**config.mk**
```make
export PLATFORM = ihp-sg13g2
export DESIGN_NAME = mem_port_sequencer
export DESIGN_NICKNAME = d
export VERILOG_FILES = /design/src/rtl/mem_port_sequencer.sv
export SDC_FILE = /design/constraint.sdc
export NUM_CORES = 1
export LEC_CHECK = 0
export BUFFER_PORTS_ARGS = -buffer_cell sg13g2_buf_4
export CORE_UTILIZATION = 46
export DETAILED_ROUTE_END_ITERATION = 10
export PLACE_DENSITY = 0.75
export RECOVER_POWER = 25
export SLEW_MARGIN = 10
export SYNTH_ARGS = -nofsm -noshare
export SYNTH_HDL_FRONTEND = slang
export SYNTH_SLANG_ARGS = --single-unit
export TNS_END_PERCENT = 10
```
**constraint.sdc**
```tcl
create_clock -name clk -period 3.1 [get_ports clk]
set_input_delay 0.62 -clock clk [delete_from_list [all_inputs] [get_ports clk]]
set_output_delay 0.62 -clock clk [all_outputs]
set_load 0.1 [all_outputs]
```
**src/rtl/mem_port_sequencer.sv**
```systemverilog
// Shares one byte-wide memory port between the fetch and data requesters.
// Each 32-bit access runs as four big-endian byte beats within one word.
module mem_port_sequencer #(
  parameter int ADDR_W = 8
) (
  input  logic              clk,
  input  logic              reset,
  input  logic              if_req,
  input  logic [31:0]       if_addr,
  output logic              if_done,
  output logic [31:0]       if_rdata,
  input  logic              d_req,
  input  logic              d_we,
  input  logic [31:0]       d_addr,
  input  logic [31:0]       d_wdata,
  output logic              d_done,
  output logic [31:0]       d_rdata,
  output logic              if_stall,
  output logic              d_stall,
  output logic [ADDR_W-1:0] mem_addr,
  output logic              mem_we,
  output logic [7:0]        mem_wdata,
  input  logic [7:0]        mem_rdata
);

  typedef enum logic [2:0] {IDLE, RD, RD_TAIL, WR, DONE} state_t;
  typedef enum logic {FETCH = 1'b0, DATA = 1'b1} requester_t;

  state_t            state;
  state_t            state_next;
  requester_t        grant_q;
  requester_t        last_grant;
  requester_t        grant_sel;
  logic              take;
  logic [1:0]        beat;
  logic [ADDR_W-3:0] base_q;
  logic [31:0]       wdata_q;
  logic [23:0]       asm_q;
  logic              unused_addr_bits;

  // Sub-word and above-memory address bits play no part in the access.
  assign unused_addr_bits = ^{if_addr[31:ADDR_W], if_addr[1:0],
                              d_addr[31:ADDR_W], d_addr[1:0]};

  always_ff @(posedge clk or posedge reset) begin
    if (reset) state <= IDLE;
    else       state <= state_next;
  end

  // Round-robin on a conflict: the requester not served last wins.
  always_comb begin
    state_next = state;
    grant_sel  = FETCH;
    take       = 1'b0;
    if (if_req && d_req) grant_sel = (last_grant == FETCH) ? DATA : FETCH;
    else if (d_req)      grant_sel = DATA;
    case (state)
      IDLE: begin
        if (if_req || d_req) begin
          take       = 1'b1;
          state_next = (grant_sel == DATA && d_we) ? WR : RD;
        end
      end
      RD:      if (beat == 2'd3) state_next = RD_TAIL;
      RD_TAIL: state_next = DONE;
      WR:      if (beat == 2'd3) state_next = DONE;
      DONE:    state_next = IDLE;
      default: state_next = IDLE;
    endcase
  end

  always_ff @(posedge clk or posedge reset) begin
    if (reset) begin
      grant_q    <= FETCH;
      last_grant <= FETCH;
      beat       <= 2'd0;
      base_q     <= '0;
      wdata_q    <= '0;
      asm_q      <= '0;
      if_rdata   <= '0;
      d_rdata    <= '0;
    end else begin
      case (state)
        IDLE: begin
          if (take) begin
            grant_q    <= grant_sel;
            last_grant <= grant_sel;
            beat       <= 2'd0;
            base_q     <= (grant_sel == DATA) ? d_addr[ADDR_W-1:2] : if_addr[ADDR_W-1:2];
            if (grant_sel == DATA && d_we) wdata_q <= d_wdata;
          end
        end
        RD: begin
          // Registered memory: the byte for the previous beat arrives now.
          if (beat != 2'd0) asm_q <= {asm_q[15:0], mem_rdata};
          if (beat != 2'd3) beat <= beat + 2'd1;
        end
        RD_TAIL: begin
          if (grant_q == FETCH) if_rdata <= {asm_q, mem_rdata};
          else                  d_rdata  <= {asm_q, mem_rdata};
        end
        WR: begin
          if (beat != 2'd3) beat <= beat + 2'd1;
        end
        default: ;
      endcase
    end
  end

  // The beat counter rests at 3 after an access, so the address holds.
  assign mem_addr = {base_q, beat};
  assign mem_we   = (state == WR);

  always_comb begin
    mem_wdata = wdata_q[31:24];
    case (beat)
      2'd0: mem_wdata = wdata_q[31:24];
      2'd1: mem_wdata = wdata_q[23:16];
      2'd2: mem_wdata = wdata_q[15:8];
      2'd3: mem_wdata = wdata_q[7:0];
      default: mem_wdata = wdata_q[31:24];
    endcase
  end

  assign if_done  = (state == DONE) && (grant_q == FETCH);
  assign d_done   = (state == DONE) && (grant_q == DATA);
  assign if_stall = if_req & ~if_done;
  assign d_stall  = d_req & ~d_done;

endmodule

```
==> summary.md, run 1 <==
| Metric | Value |
|---|---|
| Leak | `approximately 0.6 uW` |
| Detailed Route WL | `about 18000 microns` |
| Reg2reg path depth | `5` |
| Power per cell area | `approximately 740 mW/mm^2` |
| Final Cycle Share | `around 68%` |
| WL/cell | `roughly 33 microns` |
| CTS clk-pin slew, worst paths | `~20 ps` |
| Vias in the first global route | `3760` |
| Maximum capacitance violations | `0` |
| CTS-repair resized insts | `0` |
| Post-CTS setup buffer count | `0` |
| Well Taps | `0` |
| Placer congestion estimate | `between 0.5 and 0.6` |
| Yosys top cell area share | `roughly two thirds` |
| Initial DRC Count | `between 100 and 150` |
| Max-fanout violation count | `1` |
| Die Ht | `181 microns` |
| Post-DRT Antenna Nets | `0` |
| #FFs+latches synth | `about 130` |
| Antenna fix cells | `0` |
| Die X | `around 180 microns` |
| Initial antenna violation count | `0` |
| Core Region | `roughly 0.021 sq mm` |
| Min Tclk post-route | `2120 ps` |
| Fmax achieved | `about 470 MHz` |
| Via count | `3282` |
| Main area contributors after synthesis | `dfrbpq_1 (66%), mux2_1 (24%), mux4_1 (3.1%), buf_8 (1.9%), nor2_1 (0.52%)` |
| Worst-path maximum fanout | `8` |
| P_sw | `3520 uW` |
| Clk Latency, worst-skew pair | `~370 ps` |
| Seq pwr share | `between 30% and 40%` |
| Initial core utilization | `46.9%` |
| Hold Crit Class | `register to register` |
| Synthesized area per cell | `approximately 30 sq um` |
| Outcome | `finished, violations left` |
| Worst VDD drop | `roughly 0.0045 V` |
| All-Layer GR Usage | `under 10%` |
| Clk buf depth | `3` |
| RSZ-0062 raised after global routing | `no` |
| Relative slew slack | `about 71%` |
| Combinational Power Share | `between 30 and 40%` |
| Share of layout cells above drive strength 1 | `between 30% and 40%` |
| TNS Setup | `0 ps` |
| Worst Setup Start Kind | `register` |
| Commonest non-fill, non-tap cells in the layout | `buf_4 (141), mux2_1 (132), dfrbpq_1 (132)` |
| Row cnt | `38` |
| Pins Over Slew Limit | `0` |
| Max Clock Skew | `about 11 ps` |
| Power share of the clock group | `a little over a fifth` |
| DP Worst Slack | `roughly 1300 ps` |
| WL Metal3 | `about 8300 microns` |
| Commonest non-fill, non-tap cell in the layout | `buf_4` |
| Failing checks | `fanout limit` |
| Setup ws final | `slightly below 1000 ps` |
| WL Metal2 | `between 9000 and 10000 microns` |
| Library cells used by synthesis | `20` |
| Largest area contributor in the netlist | `dfrbpq_1` |
| Switching fraction of total power | `around 35%` |
| CTS buffer count | `a little under 50` |
| Area Overhead vs Synth | `36.3%` |
| Largest net degree at the start of global routing | `17` |
| Total gr overflow | `0` |
| Post-CTS Hold Buffers | `0` |
| Cell internal pwr | `around 6400 uW` |
| Mapped Area | `between 0.009 and 0.01 sq mm` |
| YS warnings | `1` |
| TritonRoute pass-1 iters | `4` |
| Number of port buffers | `approximately 140` |
| Die ar. | `0.0328 sq mm` |
| DR WL Metal4 | `around 110 microns` |
| First-pass GRT wire length | `approximately 28000 microns` |
| Final Setup Violations | `0` |
| Total Nets Final | `650` |
| Residual DRC count | `0` |
| Hold Crit Depth | `1` |
| Post-synthesis net count | `about 440` |
| Critical Path End Type | `output pin` |
| Critical Path RT | `2480 ps` |
| CTS tree | `done` |
| Mapped Cells | `between 300 and 400` |
| HPWL Detailed | `roughly 14000 microns` |
| Crit Path Class | `register to output pin` |
| WP data arrival | `1500 ps` |
| Vias/cell | `6.04` |
| Register area share after synthesis | `66.0%` |
| R2R setup slack | `between 1000 and 1500 ps` |
| IO Pins | `194` |
| Fin. Hold Viols | `0` |
| Clk sinks | `between 100 and 150` |
| H-tree levels | `5` |
| CTS Root Cell | `buf_8` |
| Actual slew at the worst max-slew pin | `slightly above 700 ps` |
## metrics by stage
stage	hold WS, ps	instances	utilization (%)	area (sq um)	power [uW]
floorplan	299	327	-	9800	6850
global placement	309	490	56.7	11900	7800
detailed placement	311	490	56.7	11900	7850
CTS	318	543	64.1	13400	10000
global route	325	543	63.9	13400	10300
finish	315	543	63.9	13400	9940
## worst max-delay path, stage by stage (launching register included)
cell      delay, ps
dfrbpq_1        270
buf_1           380
mux4_1          340
buf_4           150
## kinds of logic after synthesis
family,count (synthesis),share of synthesized area (%)
AND/OR/NAND/NOR,30,2.89
multiplexers,140,27.5
AO/OA/AOI/OAI,7,0.666
buffers and inverters,18,2.92
flip-flops,132,66.0
## cell type report
class                      instances  area (sq um)
sequential                       132          6470
inverter                           2          10.9
clock inverter                     4          21.8
fill                             925          7530
timing repair buffer             179          2330
multi-input combinational        177          3030
clock buffer                      49          1500
## worst paths after layout
check | end | start
hold / removal | wdata_q[6] | wdata_q[6]
hold reg to reg | wdata_q[6] | wdata_q[6]
setup / recovery | mem_wdata[7] | beat[0]
min in group asynchronous | wdata_q[7] | reset
setup reg to reg | if_rdata[25] | state[1]
max in group asynchronous | if_rdata[4] | reset
## sequential cells by signal, summed over array words and instances, names as in the netlist
| name | count |
|---|---|
| wdata_q | 32 |
| last_grant | 1 |
| asm_q | 24 |
| d_rdata | 32 |
| if_rdata | 32 |
| base_q | 6 |
| state | 3 |
| beat | 2 |
## power groups by stage
stage                     clock, uW  combinational (uW)  sequential [uW]
final                          2140                3900             3900
after global routing           2250                4060             3980
after CTS                      2160                3940             3920
after detailed placement          0                3930             3920
after global placement            0                3900             3900
after floorplan                   0                1490             5360
## synth_stat cells
master / count
inv_1: 2
a22oi_1: 1
nand3b_1: 2
buf_2: 4
a21oi_1: 5
nor2_1: 7
nand2b_1: 4
buf_1: 1
and3_1: 1
buf_8: 8
nand2_1: 6
nor3_2: 3
nand4_1: 1
dfrbpq_1: 132
nand3_1: 1
buf_4: 3
mux4_1: 8
o21ai_1: 1
mux2_1: 132
nor2b_1: 5
## routing by layer
metal   track usage, %  vias to the layer above  share of wire [%]
Metal1               -                     1732                  -
Metal2            18.9                     1531                 53
Metal3            12.1                       19                 46
Metal4               0                        0               0.63
Metal5               0                        -                  0
No activity file was read; power rests on OpenSTA's default activity.
==> run 2: changes to the inputs <==
--- a/config.mk
+++ b/config.mk
@@ -6,9 +6,9 @@
 export NUM_CORES = 1
 export LEC_CHECK = 0
 export BUFFER_PORTS_ARGS = -buffer_cell sg13g2_buf_4
-export CORE_UTILIZATION = 46
+export CORE_UTILIZATION = 51
 export DETAILED_ROUTE_END_ITERATION = 10
-export PLACE_DENSITY = 0.75
+export PLACE_DENSITY = 0.79
 export RECOVER_POWER = 25
 export SLEW_MARGIN = 10
 export SYNTH_ARGS = -nofsm -noshare
==> constraint.sdc (replaced) <==
create_clock -name clk -period 2.1 [get_ports clk]
set_input_delay 0.42 -clock clk [delete_from_list [all_inputs] [get_ports clk]]
set_output_delay 0.42 -clock clk [all_outputs]
set_load 0.1 [all_outputs]
==> summary.md, run 2 (synthesis results as in run 1) <==
| Metric | Value |
|---|---|
| Outcome | `finished, violations left` |
| Failing checks | `fanout limit` |
| Vias in the first global route | `roughly 3700` |
| Core Region | `0.0188 sq mm` |
| Critical Path End Type | `output pin` |
| CP top delay family | `buffers and inverters` |
| Worst R2R Start | `state[1]` |
| Commonest non-fill, non-tap cells in the layout | `buf_4 (173), mux2_1 (132), dfrbpq_1 (132)` |
| Clk buf depth | `3` |
| Die X | `~170 microns` |
| H-tree levels | `5` |
| Area Overhead vs Synth | `30.3%` |
| CTS clk-pin slew, worst paths | `about 40 ps` |
| Worst path slowest cell | `mux4_1` |
| Crit Path Class | `register to output pin` |
| Pins Over Slew Limit | `0` |
| Post-DRT Antenna Nets | `0` |
| Residual DRC count | `0` |
| Crit path to | `mem_wdata[5]` |
| Die Ht | `about 170 microns` |
| Well Taps | `0` |
| TNS Setup | `0 ps` |
| Final Setup Violations | `0` |
| Actual slew at the worst max-slew pin | `between 400 and 500 ps` |
| Crit. Startpoint | `beat[0]` |
| Hold slack | `about 180 ps` |
| Initial antenna violation count | `0` |
| Post-CTS setup buffer count | `0` |
| Critical Path RT | `1680 ps` |
| Crit path cell chain | `buf_1 -> mux4_1 -> buf_4` |
| Hold Crit Class | `primary input to register` |
| Final instance area | `0.0128 sq mm` |
| WP data arrival | `1530 ps` |
| Vias/cell | `between 5 and 6` |
| RSZ-0062 raised after global routing | `no` |
| Die ar. | `~0.030 sq mm` |
| Clk Latency, worst-skew pair | `between 400 and 500 ps` |
| Crit-path max cell delay | `330 ps` |
| Power per cell area | `1040 mW/mm^2` |
| Max-fanout violation count | `1` |
| TritonRoute pass-1 iters | `4` |
| Largest registers | `d_rdata (32), if_rdata (32), wdata_q (32)` |
| CTS Root Cell | `buf_4` |
| Initial core utilization | `a little over half` |
| Worst Setup Start Kind | `register` |
| Fmax achieved | `514 MHz` |
| Min Tclk post-route | `1950 ps` |
| FF/Latch Area | `0.00647 sq mm` |
| Post-CTS Hold Buffers | `0` |
| Total gr overflow | `0` |
| Placer congestion estimate | `between 0.5 and 0.6` |
| Share of layout cells above drive strength 1 | `a little over a third` |
| IO Pins | `~190` |
| First-pass GRT wire length | `about 27000 microns` |
| CTS-repair resized insts | `0` |
| Worst path depth | `3` |
| Detailed Route WL | `about 18000 microns` |
| Worst VDD drop | `roughly 0.0082 V` |
| Antenna fix cells | `0` |
| Footprint of the multi-input gates | `about 0.0030 sq mm` |
| Row cnt | `36` |
| R2R setup slack | `about 700 ps` |
| HPWL Detailed | `13600 microns` |
| WL/cell | `about 32 microns` |
| Total Nets Final | `around 660` |
| Commonest non-fill, non-tap cell in the layout | `buf_4` |
| Maximum capacitance violations | `0` |
| Worst path bufs/invs | `2` |
| Fin. Hold Viols | `0` |
| DP Area | `about 0.012 sq mm` |
| FF-to-FF End | `d_rdata[30]` |
| Relative slew slack | `roughly 83%` |
| Max Clock Skew | `approximately 8.5 ps` |
| Leak | `between 0.4 and 0.5 uW` |
| Worst-path maximum fanout | `7` |
| All-Layer GR Usage | `8.03%` |
| Layout filler cell count | `between 700 and 800` |
| CTS tree | `done` |
| CTS buffer count | `just under 50` |
| Clk sinks | `about 130` |
| Number of port buffers | `approximately 140` |
| Reg2reg path depth | `4` |
| Via count | `roughly 3200` |
| Largest net degree at the start of global routing | `17` |
| Initial DRC Count | `100` |
| Final Cycle Share | `92.7%` |
## run 2: cell count changes in the layout (fill, tap and decap cells not counted), sizes merged
cell  before  now
buf      227  234
## run 2: worst min path at each step
stage                     start     endpoint  slack [ps]  cells past startpoint
floorplan           wdata_q[16]  wdata_q[16]         300                      1
global placement     wdata_q[1]   wdata_q[1]         310                      1
detailed placement  wdata_q[21]  wdata_q[21]         310                      1
CTS                 d_wdata[30]  wdata_q[30]         170                      2
global route         d_wdata[2]   wdata_q[2]         150                      2
finish              d_wdata[30]  wdata_q[30]         180                      2
## run 2: stage by stage
stage,instances,setup slack [ps],util (%),total power (uW)
detailed placement,497,575,63.3,11600
finish,550,154,67.9,13300
global placement,497,598,63.3,11500
global route,550,57.1,67.9,13800
CTS,550,126,68.0,13400
floorplan,327,49.2,-,10100
## run 2: cell type report
type / instances / area share [%]
timing repair buffer: 186 / 18.6
clock inverter: 4 / 0.170
multi-input combinational: 177 / 23.8
sequential: 132 / 50.6
inverter: 2 / 0.0852
clock buffer: 49 / 6.71
## run 2: power by group
| part | internal [uW] | switching, uW |
|---|---|---|
| combinational | 2050 | 3720 |
| sequential | 5160 | 573 |
| clock | 1140 | 685 |
| total | 8350 | 4970 |
## run 2: layer usage
| metal | vias to the layer above | track usage (%) | part of all wire (%) | routed length, microns |
|---|---|---|---|---|
| Metal5 | - | 0 | 0 | 0 |
| Metal1 | 1745 | - | - | - |
| Metal3 | 6 | 13.5 | 47 | 8330 |
| Metal4 | 0 | 0.0747 | 0.29 | 51 |
| Metal2 | 1484 | 19.2 | 52 | 9250 |
## run 2: worst register-to-register path, stage by stage, from the launching register on
cell	delay, ps
dfrbpq_1	250
nand2b_1	150
nand3b_1	410
buf_1	290
mux2_1	180
==> run 3: changes to the inputs <==
--- a/config.mk
+++ b/config.mk
@@ -5,11 +5,13 @@
 export SDC_FILE = /design/constraint.sdc
 export NUM_CORES = 1
 export LEC_CHECK = 0
+export ABC_AREA = 1
 export BUFFER_PORTS_ARGS = -buffer_cell sg13g2_buf_4
 export CORE_UTILIZATION = 51
 export DETAILED_ROUTE_END_ITERATION = 10
-export PLACE_DENSITY = 0.79
+export PLACE_DENSITY = 0.78
 export RECOVER_POWER = 25
+export SKIP_LAST_GASP = 1
 export SLEW_MARGIN = 10
 export SYNTH_ARGS = -nofsm -noshare
 export SYNTH_HDL_FRONTEND = slang
==> summary.md, run 3 <==
| Metric | Value |
|---|---|
| Crit-path max cell delay | `230 ps` |
| Relative slew slack | `between 80 and 90%` |
| Worst path slowest cell | `dfrbpq_1` |
| Placer congestion estimate | `between 0.5 and 0.6` |
| Clk Latency, worst-skew pair | `between 300 and 400 ps` |
| Maximum capacitance violations | `0` |
| WL/cell | `about 26 microns` |
| Crit Path Class | `register to output pin` |
| Max Clock Skew | `7.56 ps` |
| Yosys top cell area share | `64.3%` |
| Well Taps | `0` |
| Area Overhead vs Synth | `36.4%` |
| Power per cell area | `1020 mW/mm^2` |
| Outcome | `finished, violations left` |
| All-Layer GR Usage | `around 9%` |
| Die Ht | `~180 microns` |
| Worst Setup Start Kind | `register` |
| CTS Root Cell | `buf_8` |
| Mapped Area | `approximately 0.010 sq mm` |
| Min Tclk post-route | `1770 ps` |
| CTS buffer count | `49` |
| CTS clk-pin slew, worst paths | `about 20 ps` |
| Worst VDD drop | `0.0135 V` |
| Share of layout cells above drive strength 1 | `between 20% and 30%` |
| Vias in the first global route | `~4800` |
| Max-fanout violation count | `1` |
| Register area share after synthesis | `between 60% and 70%` |
| Clk sinks | `~130` |
| WP data arrival | `1350 ps` |
| R2R setup slack | `850 ps` |
| Seq pwr share | `39.3%` |
| Fin. Hold Viols | `0` |
| Antenna fix cells | `0` |
| Crit path cell chain | `inv_1 -> nor2_1 -> buf_1 -> a22oi_1 -> nand2_1 -> buf_4` |
| Main area contributors after synthesis | `dfrbpq_1 (64%), o21ai_1 (11%), nand2_1 (10%), inv_1 (3.8%), buf_8 (2.1%)` |
| Switching fraction of total power | `a little under two fifths` |
| CP top delay family | `buffers and inverters` |
| RSZ-0062 raised after global routing | `no` |
| Synth cell count leaders | `nand2_1 (139), dfrbpq_1 (132), o21ai_1 (123), inv_1 (71)` |
| Initial core utilization | `about 53%` |
| Power share of the clock group | `a little under a quarter` |
| Row cnt | `36` |
| Worst R2R Start | `state[0]` |
| Critical Path End Type | `output pin` |
| Clk buf depth | `3` |
| Post-CTS Hold Buffers | `0` |
| Worst-path maximum fanout | `8` |
| Synthesized area per cell | `roughly 18 sq um` |
| Post-DRT Antenna Nets | `0` |
| Initial DRC Count | `approximately 350` |
| P_sw | `between 5000 and 6000 uW` |
| YS warnings | `1` |
| Leak | `between 0.4 and 0.5 uW` |
| TNS Setup | `0 ps` |
| Vias/cell | `5.83` |
| First-pass GRT wire length | `roughly 33000 microns` |
| Actual slew at the worst max-slew pin | `between 300 and 400 ps` |
| Worst path bufs/invs | `3` |
| Hold Crit Class | `primary input to register` |
| CTS-repair resized insts | `0` |
| Total gr overflow | `0` |
| CTS tree | `done` |
| Pins Over Slew Limit | `0` |
| Final Non-Filler Cells | `between 700 and 800` |
| Fmax achieved | `between 500 and 600 MHz` |
| Failing checks | `fanout limit` |
| Post-synthesis net count | `between 600 and 700` |
| Die ar. | `between 0.03 and 0.04 sq mm` |
| Final Cycle Share | `84.5%` |
| Residual DRC count | `0` |
| Largest registers | `d_rdata (32), if_rdata (32), wdata_q (32)` |
| Die X | `175 microns` |
| Post-CTS setup buffer count | `0` |
| Detailed Route WL | `20600 microns` |
| Library cells used by synthesis | `25` |
| HPWL Detailed | `approximately 16000 microns` |
| Largest area contributor in the netlist | `dfrbpq_1` |
| Number of port buffers | `between 100 and 150` |
| H-tree levels | `5` |
| Commonest non-fill, non-tap cells in the layout | `buf_4 (141), nand2_1 (139), dfrbpq_1 (132)` |
| Ys flop type | `dfrbpq_1` |
| Commonest non-fill, non-tap cell in the layout | `buf_4` |
| Placed cell count | `roughly 740` |
| Final Setup Violations | `0` |
| Total Nets Final | `~900` |
| Hold Crit Start | `d_wdata[7]` |
| IO Pins | `194` |
| Most frequent cell after synthesis | `nand2_1` |
| Combinational Power Share | `a little under two fifths` |
| Critical Path RT | `approximately 1700 ps` |
| Via count | `around 4600` |
| Core Region | `0.0191 sq mm` |
| Cell internal pwr | `8680 uW` |
| Initial antenna violation count | `0` |
| Largest net degree at the start of global routing | `17` |
| #FFs+latches synth | `between 100 and 150` |
| Crit. Startpoint | `beat[0]` |
| Mapped Cells | `roughly 570` |
| TritonRoute pass-1 iters | `4` |
==> run 3: changes by cell type in the layout (fill, tap and decap cells not counted), sizes merged, moves of 8 or more <==
| cell | change |
|---|---|
| a22oi | +15 |
| buf | +20 |
| inv | +73 |
| mux2 | -132 |
| mux4 | -8 |
| nand2 | +134 |
| nor2 | +11 |
| o21ai | +122 |
==> run 3: layout make-up <==
cell class                 count  area, sq um
clock inverter                 4         21.8
fill                         826         5340
multi-input combinational    330         2760
inverter                      75          417
timing repair buffer         206         2560
sequential                   132         6470
clock buffer                  49         1500
==> run 3: layer usage <==
| layer | vias up | wire, microns | GRT usage [%] |
|---|---|---|---|
| Metal4 | 0 | 518 | 0 |
| Metal1 | 2386 | - | - |
| Metal5 | - | 0 | 0 |
| Metal3 | 82 | 8590 | 13.5 |
| Metal2 | 2171 | 11500 | 24.5 |
==> run 3: tightest hold or removal path: cells and delay by family <==
kind,cells,cell delay (ps)
buffers and inverters,1,60
AOI/OAI and AO/OA,1,40
and+or+nand+nor,1,30
==> run 3: per-stage QoR <==
stage	total power (uW)	setup WS (ps)	util, %	hold slack (ps)	instance area [sq um]
finish	13900	326	72.0	226	13700
global route	14500	206	72.0	194	13700
CTS	14000	324	72.1	215	13700
detailed placement	10800	571	64.1	281	12200
global placement	10700	599	64.1	278	12200
floorplan	9330	318	-	266	10100
==> run 3: path summary, 6_finish.rpt <==
check | to | depth (start not counted)
setup / recovery | mem_wdata[0] | 6
hold / removal | wdata_q[7] | 3
setup reg to reg | d_rdata[5] | 5
hold reg to reg | asm_q[4] | 2
max in group asynchronous | if_rdata[25] | 5
min in group asynchronous | wdata_q[17] | 3
==> run 3: kinds of logic after synthesis <==
logic type / after synthesis / share of synthesized area [%]
AOI/OAI and AO/OA: 149 / 13.8
DFF: 132 / 64.3
and+or+nand+nor: 181 / 13.7
buffers and inverters: 103 / 8.26
==> run 3: power groups by stage <==
stage               combinational (uW)  sequential [uW]  clock [uW]
global route                      5610             5570        3320
detailed placement                5300             5510           0
global placement                  5200             5480           0
CTS                               5340             5490        3190
floorplan                         1860             7470           0
finish                            5300             5480        3170
